[src/rtl/ws281x_pkg.sv]
// ws281x_pkg: shared state encoding, default 20 MHz timing and parameter checks
// for the ws281x_tx multi-string pixel transmitter.
package ws281x_pkg;

  typedef enum logic [1:0] {
    IDLE     = 2'd0,
    PREFETCH = 2'd1,
    BIT      = 2'd2,
    LATCH    = 2'd3
  } state_t;

  // Default timing for a 20 MHz pixel clock (50 ns per cycle)
  localparam int DEF_T0H    = 5;
  localparam int DEF_T1H    = 20;
  localparam int DEF_TBIT   = 25;
  localparam int DEF_TRESET = 1000;

  // True when the bit timing is ordered and the pixel width is RGB or RGBW
  function automatic bit cfg_ok(input int bpp, input int t0h, input int t1h, input int tbit);
    return (t0h < t1h) && (t1h < tbit) && ((bpp == 24) || (bpp == 32));
  endfunction

  // Counter width for a range of n values, never below one bit
  function automatic int cw(input int n);
    return (n <= 1) ? 1 : $clog2(n);
  endfunction

endpackage

[src/rtl/ws281x_chan.sv]
// ws281x_chan: one LED string. Holds the pixel shift register, the optional
// brightness scaling in the load path (WS281X_BRIGHT_EN) and the registered
// high/low comparator that shapes each bit.
module ws281x_chan
  import ws281x_pkg::*;
#(
  parameter int BPP = 24,
  parameter int CW  = 5,
  parameter int T0H = DEF_T0H,
  parameter int T1H = DEF_T1H
) (
  input  logic           clk,
  input  logic           rst,
  input  logic           load,
  input  logic           shift,
  input  logic           active,
  input  logic [CW-1:0]  cnt,
  input  logic [BPP-1:0] data_in,
`ifdef WS281X_BRIGHT_EN
  input  logic [7:0]     bright,
`endif
  output logic           tx
);

  localparam logic [CW-1:0] T0H_C = CW'(T0H);
  localparam logic [CW-1:0] T1H_C = CW'(T1H);

  logic [BPP-1:0] shreg;
  logic [BPP-1:0] load_word;
  logic           msb;
  logic [CW-1:0]  thr;

`ifdef WS281X_BRIGHT_EN
  // Scale every 8-bit field by (bright+1)/256; bright=255 is identity
  function automatic logic [BPP-1:0] scale_word(input logic [BPP-1:0] w, input logic [7:0] b);
    logic [BPP-1:0] r;
    logic [16:0]    f;
    logic [16:0]    m;
    logic [16:0]    p;
    r = '0;
    m = {9'd0, b} + 17'd1;
    for (int i = 0; i < BPP / 8; i++) begin
      f = {9'd0, w[i*8 +: 8]};
      p = f * m;
      r[i*8 +: 8] = p[15:8];
    end
    return r;
  endfunction

  // Brightness-scaled word presented to the shift register at load time
  always_comb begin
    load_word = scale_word(data_in, bright);
  end
`else
  // Word presented to the shift register at load time, unmodified
  always_comb begin
    load_word = data_in;
  end
`endif

  // Current bit: the freshly loaded word's MSB on the load cycle, else the register's
  always_comb begin
    msb = load ? load_word[BPP-1] : shreg[BPP-1];
    thr = msb ? T1H_C : T0H_C;
  end

  // Shift register (MSB first) and registered serial output
  always_ff @(posedge clk) begin
    if (rst) begin
      shreg <= '0;
      tx    <= 1'b0;
    end else begin
      if (load) begin
        shreg <= load_word;
      end else if (shift) begin
        shreg <= {shreg[BPP-2:0], 1'b0};
      end
      tx <= active & (cnt < thr);
    end
  end

endmodule

[src/rtl/ws281x_tx.sv]
// ws281x_tx: multi-channel WS281x transmitter top. FSM, bit/cycle/latch
// counters and pixel RAM address generation; one ws281x_chan per string.
// Optional feature macro: WS281X_BRIGHT_EN adds the bright[7:0] input.
module ws281x_tx
  import ws281x_pkg::*;
#(
  parameter int NCH    = 4,
  parameter int BPP    = 24,
  parameter int ADDR_W = 8,
  parameter int T0H    = DEF_T0H,
  parameter int T1H    = DEF_T1H,
  parameter int TBIT   = DEF_TBIT,
  parameter int TRESET = DEF_TRESET
) (
  input  logic               clk,
  input  logic               rst,
  input  logic               start,
  input  logic [ADDR_W-1:0]  base,
  input  logic [ADDR_W:0]    leds,
  output logic               busy,
  output logic               done,
  output logic [ADDR_W-1:0]  rd_addr,
  input  logic [NCH*BPP-1:0] rd_data,
`ifdef WS281X_BRIGHT_EN
  input  logic [7:0]         bright,
`endif
  output logic [NCH-1:0]     tx_out
);

  localparam int CW = cw(TBIT);
  localparam int BW = cw(BPP);
  localparam int LW = cw(TRESET);
  localparam int RW = ADDR_W + 1;

  localparam logic [CW-1:0] CNT_LAST = CW'(TBIT - 1);
  localparam logic [BW-1:0] BIT_LAST = BW'(BPP - 1);
  localparam logic [LW-1:0] LAT_LAST = LW'(TRESET - 1);

  if (!cfg_ok(BPP, T0H, T1H, TBIT) || (NCH < 1) || (NCH > 16)) begin : g_cfg_err
    $error("ws281x_tx: invalid timing, pixel width or channel count");
  end

  state_t             state, state_nx;
  logic [CW-1:0]      cnt, cnt_nx;
  logic [BW-1:0]      bit_idx, bit_nx;
  logic [LW-1:0]      lat_cnt, lat_nx;
  logic [RW-1:0]      remaining, rem_nx;
  logic [ADDR_W-1:0]  addr_nx;
  logic               busy_nx, done_nx;
  logic               load, shift, active;

  // State register
  always_ff @(posedge clk) begin
    if (rst) begin
      state <= IDLE;
    end else begin
      state <= state_nx;
    end
  end

  // Next state, counter updates and per-string load/shift strobes
  always_comb begin
    state_nx = state;
    cnt_nx   = cnt;
    bit_nx   = bit_idx;
    lat_nx   = lat_cnt;
    rem_nx   = remaining;
    addr_nx  = rd_addr;
    busy_nx  = busy;
    done_nx  = 1'b0;
    load     = 1'b0;
    shift    = 1'b0;
    active   = 1'b0;
    case (state)
      IDLE: begin
        busy_nx = 1'b0;
        // A start coinciding with the done pulse is dropped
        if (start && !done) begin
          addr_nx = base;
          rem_nx  = leds;
          if (leds == '0) begin
            done_nx = 1'b1;
          end else begin
            busy_nx  = 1'b1;
            state_nx = PREFETCH;
          end
        end else begin
          state_nx = IDLE;
        end
      end
      PREFETCH: begin
        cnt_nx   = '0;
        bit_nx   = '0;
        state_nx = BIT;
      end
      BIT: begin
        active = 1'b1;
        // Load at the very start of each pixel; the next address then has a whole pixel to settle
        load = (cnt == '0) && (bit_idx == '0);
        if (load) begin
          addr_nx = rd_addr + ADDR_W'(1);
        end else begin
          addr_nx = rd_addr;
        end
        if (cnt == CNT_LAST) begin
          cnt_nx = '0;
          shift  = 1'b1;
          if (bit_idx == BIT_LAST) begin
            bit_nx = '0;
            rem_nx = remaining - RW'(1);
            if (remaining == RW'(1)) begin
              lat_nx   = '0;
              state_nx = LATCH;
            end else begin
              state_nx = BIT;
            end
          end else begin
            bit_nx = bit_idx + BW'(1);
          end
        end else begin
          cnt_nx = cnt + CW'(1);
        end
      end
      LATCH: begin
        if (lat_cnt == LAT_LAST) begin
          done_nx  = 1'b1;
          busy_nx  = 1'b0;
          state_nx = IDLE;
        end else begin
          lat_nx = lat_cnt + LW'(1);
        end
      end
      default: begin
        state_nx = IDLE;
      end
    endcase
  end

  // Datapath registers: counters, address and status outputs
  always_ff @(posedge clk) begin
    if (rst) begin
      cnt       <= '0;
      bit_idx   <= '0;
      lat_cnt   <= '0;
      remaining <= '0;
      rd_addr   <= '0;
      busy      <= 1'b0;
      done      <= 1'b0;
    end else begin
      cnt       <= cnt_nx;
      bit_idx   <= bit_nx;
      lat_cnt   <= lat_nx;
      remaining <= rem_nx;
      rd_addr   <= addr_nx;
      busy      <= busy_nx;
      done      <= done_nx;
    end
  end

  for (genvar k = 0; k < NCH; k++) begin : g_chan
    ws281x_chan #(
      .BPP (BPP),
      .CW  (CW),
      .T0H (T0H),
      .T1H (T1H)
    ) u_chan (
      .clk     (clk),
      .rst     (rst),
      .load    (load),
      .shift   (shift),
      .active  (active),
      .cnt     (cnt),
      .data_in (rd_data[k*BPP +: BPP]),
`ifdef WS281X_BRIGHT_EN
      .bright  (bright),
`endif
      .tx      (tx_out[k])
    );
  end

endmodule

[config.mk]
export PLATFORM = ihp-sg13g2
export DESIGN_NAME = ws281x_tx
export DESIGN_NICKNAME = d
export VERILOG_FILES = /design/src/rtl/ws281x_pkg.sv /design/src/rtl/ws281x_chan.sv /design/src/rtl/ws281x_tx.sv
export SDC_FILE = /design/constraint.sdc
export NUM_CORES = 1
export LEC_CHECK = 0
export BUFFER_PORTS_ARGS = -buffer_cell sg13g2_buf_1
export CORE_MARGIN = 24
export CORE_UTILIZATION = 45
export CTS_CLUSTER_DIAMETER = 150
export DETAILED_ROUTE_END_ITERATION = 6
export PLACE_DENSITY = 0.75
export SYNTH_ARGS = -nofsm -noshare
export SYNTH_HDL_FRONTEND = slang
export SYNTH_HIERARCHICAL = 1
export SYNTH_SLANG_ARGS = --single-unit
export TNS_END_PERCENT = 10
[constraint.sdc]
create_clock -name clk -period 1.7 [get_ports clk]
set_clock_uncertainty 0.05 [all_clocks]
set_input_delay 0.255 -clock clk [delete_from_list [all_inputs] [get_ports clk]]
set_output_delay 0.255 -clock clk [all_outputs]
set_load 0.005 [all_outputs]
==> results of run 1 <==
cell type report:
type | instances | area [sq um]
sequential | 141 | 6910
inverter | 33 | 191
clock buffer | 49 | 1500
clock inverter | 13 | 70.8
multi-input combinational | 646 | 7610
timing repair buffer | 238 | 1940
tie | 141 | 1020
fill | 1914 | 15500
metal layers:
metal	GRT usage	part of all wire
Metal5	0	0
Metal4	0.00103	0.020
Metal3	0.103	0.41
Metal2	0.181	0.57
cells in the final DEF (no fill, tap or decap), types with 16 or more instances in the layout:
cell,synthesis,final
a21oi_1,39,39
buf_1,18,211
buf_16,12,16
buf_8,5,43
dfrbpq_1,141,141
inv_1,31,44
mux2_1,90,90
mux2_2,16,16
nand2_1,23,23
nor2_1,61,61
nor2_2,76,76
nor2b_1,95,95
nor3_1,31,31
nor3_2,77,77
o21ai_1,35,35
tiehi,5,141
final timing paths:
kind                              from                                      end
max reg2reg        cnt[0]$_SDFFE_PP0P_  g_chan[0].u_chan/shreg[17]$_SDFFE_PP0P_
min                        rd_data[36]  g_chan[1].u_chan/shreg[12]$_SDFFE_PP0P_
max                cnt[0]$_SDFFE_PP0P_  g_chan[0].u_chan/shreg[17]$_SDFFE_PP0P_
min reg2reg  remaining[8]$_SDFFE_PP0P_                remaining[8]$_SDFFE_PP0P_
timing repair:
item | 4_1_cts | 5_1_grt
hold buffers | 2 | 0
setup endpoints to repair | 0 | 8
resized for setup | 0 | 1
setup buffers | 0 | 5
endpoints found under the hold margin | 2 | 0
worst reg2reg max path: cells and delay by family (launching register included):
family / cells / stage delay (ps)
AND/OR/NAND/NOR: 4 / 590
buffers and inverters: 4 / 550
flip-flops: 1 / 210
sequential cells by signal (all words and copies together) (netlist names):
| signal | count |
|---|---|
| g_chan.u_chan/shreg | 96 |
| lat_cnt | 10 |
| remaining | 9 |
| rd_addr | 8 |
| bit_idx | 5 |
| cnt | 5 |
| g_chan.u_chan/tx | 4 |
| state | 2 |
| busy | 1 |
| done | 1 |
logic make-up after synthesis:
group / after synthesis / synth area share
AOI/OAI and AO/OA: 97 / 0.0601
DFF: 141 / 0.436
and+or+nand+nor: 439 / 0.293
other: 5 / 0.00229
xor gates and xnor gates: 4 / 0.00366
muxes: 106 / 0.123
buffers and inverters: 96 / 0.0818
where the power goes:
part / internal (mW) / total [mW] / switching (mW)
Clock: 2.81 / 3.99 / 1.18
Combinational: 0.505 / 1.05 / 0.544
Sequential: 4.85 / 4.95 / 0.107
Total: 8.16 / 9.99 / 1.83
through the flow:
step,power [mW],util,worst slack (ps),cells
3_3_place_gp,6.00,0.506,243,1191
5_1_grt,10.4,0.554,12.7,1261
3_5_place_dp,6.03,0.506,44.5,1192
2_1_floorplan,5.76,-,287,1024
6_report,9.99,0.554,177,1261
4_1_cts,10.1,0.552,40.1,1256
==> results.sh, run 1 <==
export IMPL_grt_pass1_wl_microns=45700
export IMPL_finalInstanceArea_sq_um=19200
export IMPL_wl_metal2_microns=16200
export IMPL_relSlewSlack=0.852
export IMPL_drcViolationCount=0
export IMPL_cts_tree="built"
export IMPL_place_area_sq_um=17600
export IMPL_ys_ff_latch=141
export IMPL_core_area_sq_um=34800
export IMPL_ys_flop_type="dfrbpq_1"
export IMPL_reg2reg_slack_ps=180
export IMPL_cp_slowest_cell="dfrbpq_1"
export IMPL_cp_start_kind="flop"
export IMPL_rsz0062_at_grt="false"
export IMPL_path_cells="nor3_2, nand4_1, inv_1, buf_2, buf_8, buf_1, nor2b_1, nor3_2"
export IMPL_netlist_top_cells_count="141 x dfrbpq_1, 95 x nor2b_1, 90 x mux2_1"
export IMPL_synthTopCellsByArea="dfrbpq_1 44%, mux2_1 10%, nor3_2 7.9%"
export IMPL_wl_metal4_microns=577
export IMPL_hold_slack_ps=29.8
export IMPL_cts_buffers=49
export IMPL_clock_sinks=141
export IMPL_nets=1366
export IMPL_yosysMostFrequentCell="dfrbpq_1"
export IMPL_wirelength_microns=28300
export IMPL_numPortBuffers=129
export IMPL_dieArea_sq_um=55500
export IMPL_rr_worst_depth=8
export IMPL_syn_inst=888
export IMPL_htree_num_levels=5
export IMPL_wire_per_inst_microns=22.5
export IMPL_dr_wl_metal3_microns=11600
export IMPL_overflow=0
export IMPL_grt_max_degree=17
export IMPL_num_antenna_cells=0
export IMPL_irDropWorstVdd_mv=7.04
export IMPL_start_util=0.456
export IMPL_vias=6797
export IMPL_drv_fanout=1
export IMPL_powerDensity_nw_per_um2=519
export IMPL_max_stage_delay_ps=210
export IMPL_fin_crit_sh=0.896
export IMPL_clock_latency_ps=370
export IMPL_path_buf_inv=4
export IMPL_arrival_ps=1710
export IMPL_syn_area_sq_um=15900
export IMPL_worstMarginPinSlew_ps=372
export IMPL_cts_root_buf="buf_8"
export IMPL_clockBufferDepth=3
export IMPL_failed_checks="fanout limit"
export IMPL_endpoint_kind="flop"
export IMPL_avgSynthCellArea_sq_um=17.9
export IMPL_hold_viol_final=0
export IMPL_gp_congestion=0.512
export IMPL_tns_ps=0
export IMPL_worstHoldPathCells=3
export IMPL_yosysTopAreaCell="dfrbpq_1"
export IMPL_dp_final_hpwl_microns=22400
export IMPL_rows=49
export IMPL_nWellTaps=0
export IMPL_drive_gt1_frac=0.196
export IMPL_leakagePower_nw=1080
export IMPL_final_setup_viol_count=0
export IMPL_worstHoldPathType="input port to flop"
export IMPL_grt_util_all_layers=0.0693
export IMPL_critPathRequiredTime_ps=1890
export IMPL_status="finished, violations left"
export IMPL_yosysUniqueCellTypes=37
export IMPL_area_growth_pct=21.4
export IMPL_drv_cap=0
export IMPL_grt_pass1_vias=7286
export IMPL_antenna_found_initial=0
export IMPL_synth_top_area_share=0.436
export IMPL_ant_nets=0
export IMPL_cp_common_cell="nor3_2"
export IMPL_ios=130
export IMPL_yosysWarningCount=7
export IMPL_min_period_ps=1520
export IMPL_die_h_microns=236
export IMPL_die_w_microns=236
export IMPL_drtIter0Drc=309
export IMPL_max_freq_ghz=0.656
export IMPL_clk_pin_slew_worst_paths_ps=20
export IMPL_critPathMaxFanout=8
export IMPL_maxSlewViolCount=0
export IMPL_worstSetupPathType="flop to flop"
export IMPL_crit_cells=8
export IMPL_yosysSeqAreaShare=0.436
export IMPL_avgViaCountPerCell=5.39
export IMPL_firstDrtPassIters=4
export IMPL_crit_family="simple AND/OR/NAND/NOR gates"
Note: power is estimated with default switching activity, not from simulation.
==> run 2, diff against run 1 <==
--- a/config.mk
+++ b/config.mk
@@ -10,6 +10,7 @@
 export CORE_UTILIZATION = 45
 export CTS_CLUSTER_DIAMETER = 150
 export DETAILED_ROUTE_END_ITERATION = 6
+export GPL_TIMING_DRIVEN = 0
 export PLACE_DENSITY = 0.75
 export SYNTH_ARGS = -nofsm -noshare
 export SYNTH_HDL_FRONTEND = slang
==> run 2 against run 1 <==
  * The flow still finishes with violations (fanout limit)
  * Wire length up 9.6%
  * Combinational power grew 12%
  * Critical path type unchanged
  * Worst setup slack worse by 120 ps
  * Flip-flop and latch count unchanged
  * Fmax fell by 7.2%
  * Non-clock buffer count grew 51
  * Global-route usage grew 0.46 points
  * Worst hold slack got worse by 12 ps
  * Clock power up 1%
  * Utilization grew 3.7 points
  * Cell area is 6.7% higher
  * Die area stayed put
==> results.sh, run 2 (synthesized netlist as in run 1, its figures left out) <==
export IMPL_tns_ps=0
export IMPL_cts_root_buf="buf_8"
export IMPL_max_stage_delay_ps=190
export IMPL_largest_register_ffs=96
export IMPL_drv_cap=0
export IMPL_drcViolationCount=0
export IMPL_clock_sinks=141
export IMPL_final_cell_mix="187 x buf_1, 141 x tiehi, 135 x dfrbpq_1, 95 x nor2b_1, 90 x mux2_1"
export IMPL_final_setup_viol_count=0
export IMPL_relSlewSlack=0.870
export IMPL_worstMarginPinSlew_ps=327
export IMPL_critPathMaxFanout=8
export IMPL_maxSlewViolCount=0
export IMPL_powerDensity_nw_per_um2=495
export IMPL_nets=1417
export IMPL_top_regs="g_chan.u_chan/shreg: 96 flops, lat_cnt: 10 flops, remaining: 9 flops"
export IMPL_num_antenna_cells=0
export IMPL_cp_slowest_cell="dfrbpq_2"
export IMPL_wirelength_microns=31000
export IMPL_rows=49
export IMPL_worstSetupPathType="flop to flop"
export IMPL_largest_register="g_chan.u_chan/shreg"
export IMPL_grt_util_all_layers=0.0739
export IMPL_fin_crit_sh=0.965
export IMPL_switching_share=0.188
export IMPL_overflow=0
export IMPL_p_comb_frac=0.116
export IMPL_avgViaCountPerCell=5.31
export IMPL_numPortBuffers=129
export IMPL_cp_common_cell="buf_1"
export IMPL_antenna_found_initial=0
export IMPL_clockBufferDepth=3
export IMPL_clk_pin_slew_worst_paths_ps=20
export IMPL_nWellTaps=0
export IMPL_final_common_cell="buf_1"
export IMPL_p_switching_mw=1.91
export IMPL_max_freq_ghz=0.609
export IMPL_grt_max_degree=17
export IMPL_htree_num_levels=5
export IMPL_instances_no_fill=1312
export IMPL_endpoint_kind="flop"
export IMPL_failed_checks="fanout limit"
export IMPL_leakagePower_nw=1030
export IMPL_dp_final_hpwl_microns=23400
export IMPL_min_period_ps=1640
export IMPL_status="finished, violations left"
export IMPL_p_seq_frac=0.487
export IMPL_cts_tree="built"
export IMPL_dr_wl_metal3_microns=13200
export IMPL_hold_viol_final=0
export IMPL_area_growth_pct=29.5
export IMPL_die_h_microns=236
export IMPL_critPathRequiredTime_ps=1870
export IMPL_wl_metal4_microns=744
export IMPL_core_area_sq_um=34800
export IMPL_start_util=0.456
export IMPL_gp_congestion=0.510
export IMPL_cp_start_kind="flop"
export IMPL_clock_latency_ps=370
export IMPL_die_w_microns=236
export IMPL_firstDrtPassIters=5
export IMPL_dieArea_sq_um=55500
export IMPL_worstHoldPathType="input port to flop"
export IMPL_p_int_mw=8.26
export IMPL_reg2reg_slack_ps=60
export IMPL_ant_nets=0
export IMPL_arrival_ps=1810
export IMPL_hold_slack_ps=18.0
export IMPL_path_cells="buf_8, nor3_2, nand4_1, buf_1, buf_1, buf_1, buf_1, buf_2, and2_1, buf_2, buf_8, or2_1, a221oi_1"
export IMPL_cts_buffers=49
export IMPL_wire_per_inst_microns=23.7
export IMPL_clock_power_share=0.397
export IMPL_ios=130
export IMPL_drive_gt1_frac=0.236
export IMPL_drtIter0Drc=388
export IMPL_vias=6962
export IMPL_grt_pass1_wl_microns=47800
export IMPL_drv_fanout=1
export IMPL_irDropWorstVdd_mv=5.81
export IMPL_rsz0062_at_grt="true"
export IMPL_dpl_cell_count=1212
export IMPL_wl_metal2_microns=17100
export IMPL_grt_pass1_vias=7306
==> run 2: cell types whose count changed in the layout (fill, tap and decap cells not counted), sizes merged <==
cell and delta:
buf +29, dlygate4sd3 +22
==> run 2: worst paths after layout <==
check | from | to | cells past startpoint
min | rd_data[59] | g_chan[2].u_chan/shreg[11]$_SDFFE_PP0P_ | 3
min reg2reg | rd_addr[7]$_SDFFE_PP0P_ | rd_addr[7]$_SDFFE_PP0P_ | 2
max reg2reg | cnt[2]$_SDFFE_PP0P_ | rd_addr[5]$_SDFFE_PP0P_ | 13
max | cnt[2]$_SDFFE_PP0P_ | rd_addr[5]$_SDFFE_PP0P_ | 13
==> run 2: layout make-up <==
cell class              instances  area (sq um)
plain buffers                  63          1120
inverters                      33           200
repair buffers                226          2070
tie cells                     141          1020
multi-input cells             646          7630
flip-flops and latches        141          6920
clock inverters                13          70.8
clock buffers                  49          1500
fillers                      1848         14200
==> run 2: power by group through the flow <==
stage	combinational, mW	sequential [mW]	clock, mW
after floorplan	0.804	4.96	0
after detailed placement	1.08	4.99	0
after global placement	1.01	4.98	0
after CTS	1.14	4.95	4.10
after global routing	1.30	4.97	4.28
final	1.18	4.95	4.04
==> run 2: critical path: cells and delay by family (launching register included) <==
family / cells / cell delay, ps
AND/OR/NAND/NOR: 4 / 490
AO/OA/AOI/OAI: 1 / 140
flip-flops: 1 / 190
buffers and inverters: 8 / 640
==> run 2: what timing repair did <==
action,4_1_cts,5_1_grt
setup endpoints to repair,115,90
cloned,0,0
pin swaps,3,5
resized for setup,47,19
endpoints found under the hold margin,7,17
setup buffers,12,4
hold buffers,7,17
==> run 2: per-layer routing <==
layer | part of all wire | global-route usage
Metal2 | 0.55 | 0.186
Metal3 | 0.42 | 0.117
Metal4 | 0.024 | 0.000553
Metal5 | 0 | 0
==> run 2: through the flow <==
stage | util | worst slack (ps) | cell area (sq um) | power (mW)
finish | 0.591 | 59.0 | 20500 | 10.2
global route | 0.591 | -26.0 | 20500 | 10.6
CTS | 0.579 | 1.30 | 20100 | 10.2
detailed placement | 0.524 | -980 | 18200 | 6.07
global placement | 0.511 | -263 | 17800 | 6.00
floorplan | - | 287 | 16800 | 5.76
==> run 3, diff against run 2 <==
--- a/config.mk
+++ b/config.mk
@@ -11,6 +11,7 @@
 export CTS_CLUSTER_DIAMETER = 150
 export DETAILED_ROUTE_END_ITERATION = 6
 export GPL_TIMING_DRIVEN = 0
+export HOLD_SLACK_MARGIN = 0.08
 export PLACE_DENSITY = 0.75
 export SYNTH_ARGS = -nofsm -noshare
 export SYNTH_HDL_FRONTEND = slang
==> run 3 against run 2 <==
  * The flow still finishes with violations (fanout limit)
  * Flip-flop and latch count did not move
  * Critical path depth fell by 2
  * Utilization rose by 3.7 points
  * Non-clock buffer count rose by 74
  * Largest power group unchanged
  * Highest routed layer unchanged
  * Clock power barely moved
  * Via count rose by 5.9%
  * First-iteration DRC count rose by 0.77%
  * Largest cell class unchanged
  * Sequential power barely moved
  * Global-route usage rose by 0.51 points
==> results.sh, run 3 (synthesized netlist as in run 1, its figures left out) <==
export IMPL_status="finished, violations left"
export IMPL_failed_checks="fanout limit"
export IMPL_arrival_ps=1810
export IMPL_p_switching_mw=1.94
export IMPL_max_freq_ghz=0.620
export IMPL_critPathMaxFanout=8
export IMPL_die_h_microns=236
export IMPL_clockBufferDepth=3
export IMPL_worstMarginPinSlew_ps=317
export IMPL_wire_per_inst_microns=23.8
export IMPL_clock_latency_ps=370
export IMPL_nets=1491
export IMPL_ios=130
export IMPL_hold_viol_final=0
export IMPL_p_int_mw=8.36
export IMPL_leakagePower_nw=989
export IMPL_drive_gt1_frac=0.224
export IMPL_final_common_cell="buf_1"
export IMPL_firstDrtPassIters=6
export IMPL_vias=7373
export IMPL_largest_register="g_chan.u_chan/shreg"
export IMPL_whs_endpoint="rd_addr[3]$_SDFFE_PP0P_"
export IMPL_ant_nets=0
export IMPL_instances_no_fill=1386
export IMPL_max_stage_delay_ps=190
export IMPL_multi_input_area_sq_um=7620
export IMPL_critPathRequiredTime_ps=1900
export IMPL_rr_worst_depth=11
export IMPL_p_seq_frac=0.481
export IMPL_clock_power_share=0.392
export IMPL_cp_slowest_cell="dfrbpq_2"
export IMPL_grt_util_all_layers=0.0790
export IMPL_drv_cap=0
export IMPL_avgViaCountPerCell=5.32
export IMPL_numPortBuffers=129
export IMPL_die_w_microns=236
export IMPL_num_antenna_cells=0
export IMPL_fin_crit_sh=0.949
export IMPL_min_period_ps=1610
export IMPL_dieArea_sq_um=55500
export IMPL_overflow=0
export IMPL_largest_register_ffs=96
export IMPL_clk_pin_slew_worst_paths_ps=30
export IMPL_worstSetupPathType="flop to flop"
export IMPL_final_seq_area_sq_um=6920
export IMPL_cts_buffers=49
export IMPL_final_cell_mix="181 x buf_1, 141 x tiehi, 135 x dfrbpq_1, 102 x dlygate4sd3_1, 95 x nor2b_1"
export IMPL_powerDensity_nw_per_um2=472
export IMPL_htree_num_levels=5
export IMPL_worstHoldPathType="input port to flop"
export IMPL_reg2reg_slack_ps=90
export IMPL_final_util=0.628
export IMPL_dp_final_hpwl_microns=23400
export IMPL_timing_rr_end="g_chan[1].u_chan/shreg[8]$_SDFFE_PP0P_"
export IMPL_grt_pass1_wl_microns=51200
export IMPL_area_growth_pct=37.7
export IMPL_path_cells="buf_8, nor3_2, nand4_1, inv_2, buf_16, buf_4, buf_2, buf_4, buf_2, nor2_2, nor3_2"
export IMPL_clock_sinks=141
export IMPL_rows=49
export IMPL_gp_congestion=0.510
export IMPL_cts_tree="built"
export IMPL_worstHoldPathCells=4
export IMPL_fill_cells=1738
export IMPL_worst_slack_ps=86.3
export IMPL_maxSlewViolCount=0
export IMPL_grt_max_degree=17
export IMPL_grt_pass1_vias=7763
export IMPL_r2r_start="cnt[2]$_SDFFE_PP0P_"
export IMPL_preCtsSetupSlack_ps=-980
export IMPL_core_area_sq_um=34800
export IMPL_p_comb_frac=0.127
export IMPL_drtIter0Drc=391
export IMPL_cp_start_kind="flop"
export IMPL_drcViolationCount=0
export IMPL_dpl_cell_count=1212
export IMPL_wirelength_microns=32900
export IMPL_switching_share=0.188
export IMPL_start_util=0.456
export IMPL_antenna_found_initial=0
export IMPL_nWellTaps=0
export IMPL_top_regs="g_chan.u_chan/shreg: 96 flops, lat_cnt: 10 flops, remaining: 9 flops"
export IMPL_irDropWorstVdd_mv=5.23
export IMPL_hold_path_startpoint="base[3]"
export IMPL_cts_root_buf="buf_8"
export IMPL_drv_fanout=1
export IMPL_endpoint_kind="flop"
export IMPL_relSlewSlack=0.873
export IMPL_final_setup_viol_count=0
[run 3: area by class of cell]
| class | count | area share |
|---|---|---|
| multi-input cells | 646 | 0.349 |
| clock buffers | 49 | 0.0689 |
| inverters | 33 | 0.00915 |
| plain buffers | 63 | 0.0512 |
| flip-flops and latches | 141 | 0.317 |
| repair buffers | 300 | 0.154 |
| clock inverters | 13 | 0.00324 |
| tie cells | 141 | 0.0469 |
[run 3: worst max path at each step]
stage	start	to	slack [ps]
6_report	cnt[2]$_SDFFE_PP0P_	g_chan[1].u_chan/shreg[8]$_SDFFE_PP0P_	90
5_1_grt	cnt[2]$_SDFFE_PP0P_	g_chan[1].u_chan/shreg[12]$_SDFFE_PP0P_	-8
4_1_cts	cnt[1]$_SDFFE_PP0P_	g_chan[0].u_chan/shreg[19]$_SDFFE_PP0P_	1
3_5_place_dp	cnt[1]$_SDFFE_PP0P_	g_chan[0].u_chan/shreg[7]$_SDFFE_PP0P_	-980
3_3_place_gp	cnt[0]$_SDFFE_PP0P_	g_chan[0].u_chan/shreg[9]$_SDFFE_PP0P_	-260
2_1_floorplan	cnt[3]$_SDFFE_PP0P_	g_chan[0].u_chan/shreg[1]$_SDFFE_PP0P_	290
[run 3: through the flow]
stage | power (mW) | hold slack [ps] | instance area (sq um) | setup TNS, ps
after floorplan | 5.76 | 234 | 16800 | 0
after global placement | 6.00 | 257 | 17800 | -21200
after detailed placement | 6.07 | 260 | 18200 | -66410
after CTS | 10.3 | 86.8 | 21700 | 0
after global routing | 10.7 | 90.6 | 21800 | -18.6
final | 10.3 | 115 | 21800 | 0
[run 3: critical path: cells and delay by family, from the launching register on]
| family | cells | cell delay (ps) |
|---|---|---|
| and+or+nand+nor | 4 | 460 |
| buffers and inverters | 7 | 790 |
| DFF | 1 | 190 |
[run 3: power groups by stage]
| stage | Sequential (mW) | Clock (mW) | Combinational, mW |
|---|---|---|---|
| 6_report | 4.95 | 4.04 | 1.31 |
| 5_1_grt | 4.97 | 4.27 | 1.43 |
| 4_1_cts | 4.95 | 4.10 | 1.27 |
| 3_5_place_dp | 4.99 | 0 | 1.08 |
| 3_3_place_gp | 4.98 | 0 | 1.01 |
| 2_1_floorplan | 4.96 | 0 | 0.804 |
[run 3: routing by layer]
layer	vias up	global-route usage	routed length (microns)
Metal5	-	0	0
Metal1	4003	-	-
Metal3	161	0.120	13500
Metal2	3209	0.205	18500
Metal4	0	0.000868	948
[run 3: repair_timing]
action / CTS / global route
pin swaps: 3 / 4
setup buffers: 12 / 2
gates cloned: 0 / 0
setup endpoints to repair: 115 / 90
hold buffers: 101 / 1
resized for setup: 47 / 25
hold endpoints to repair: 101 / 1
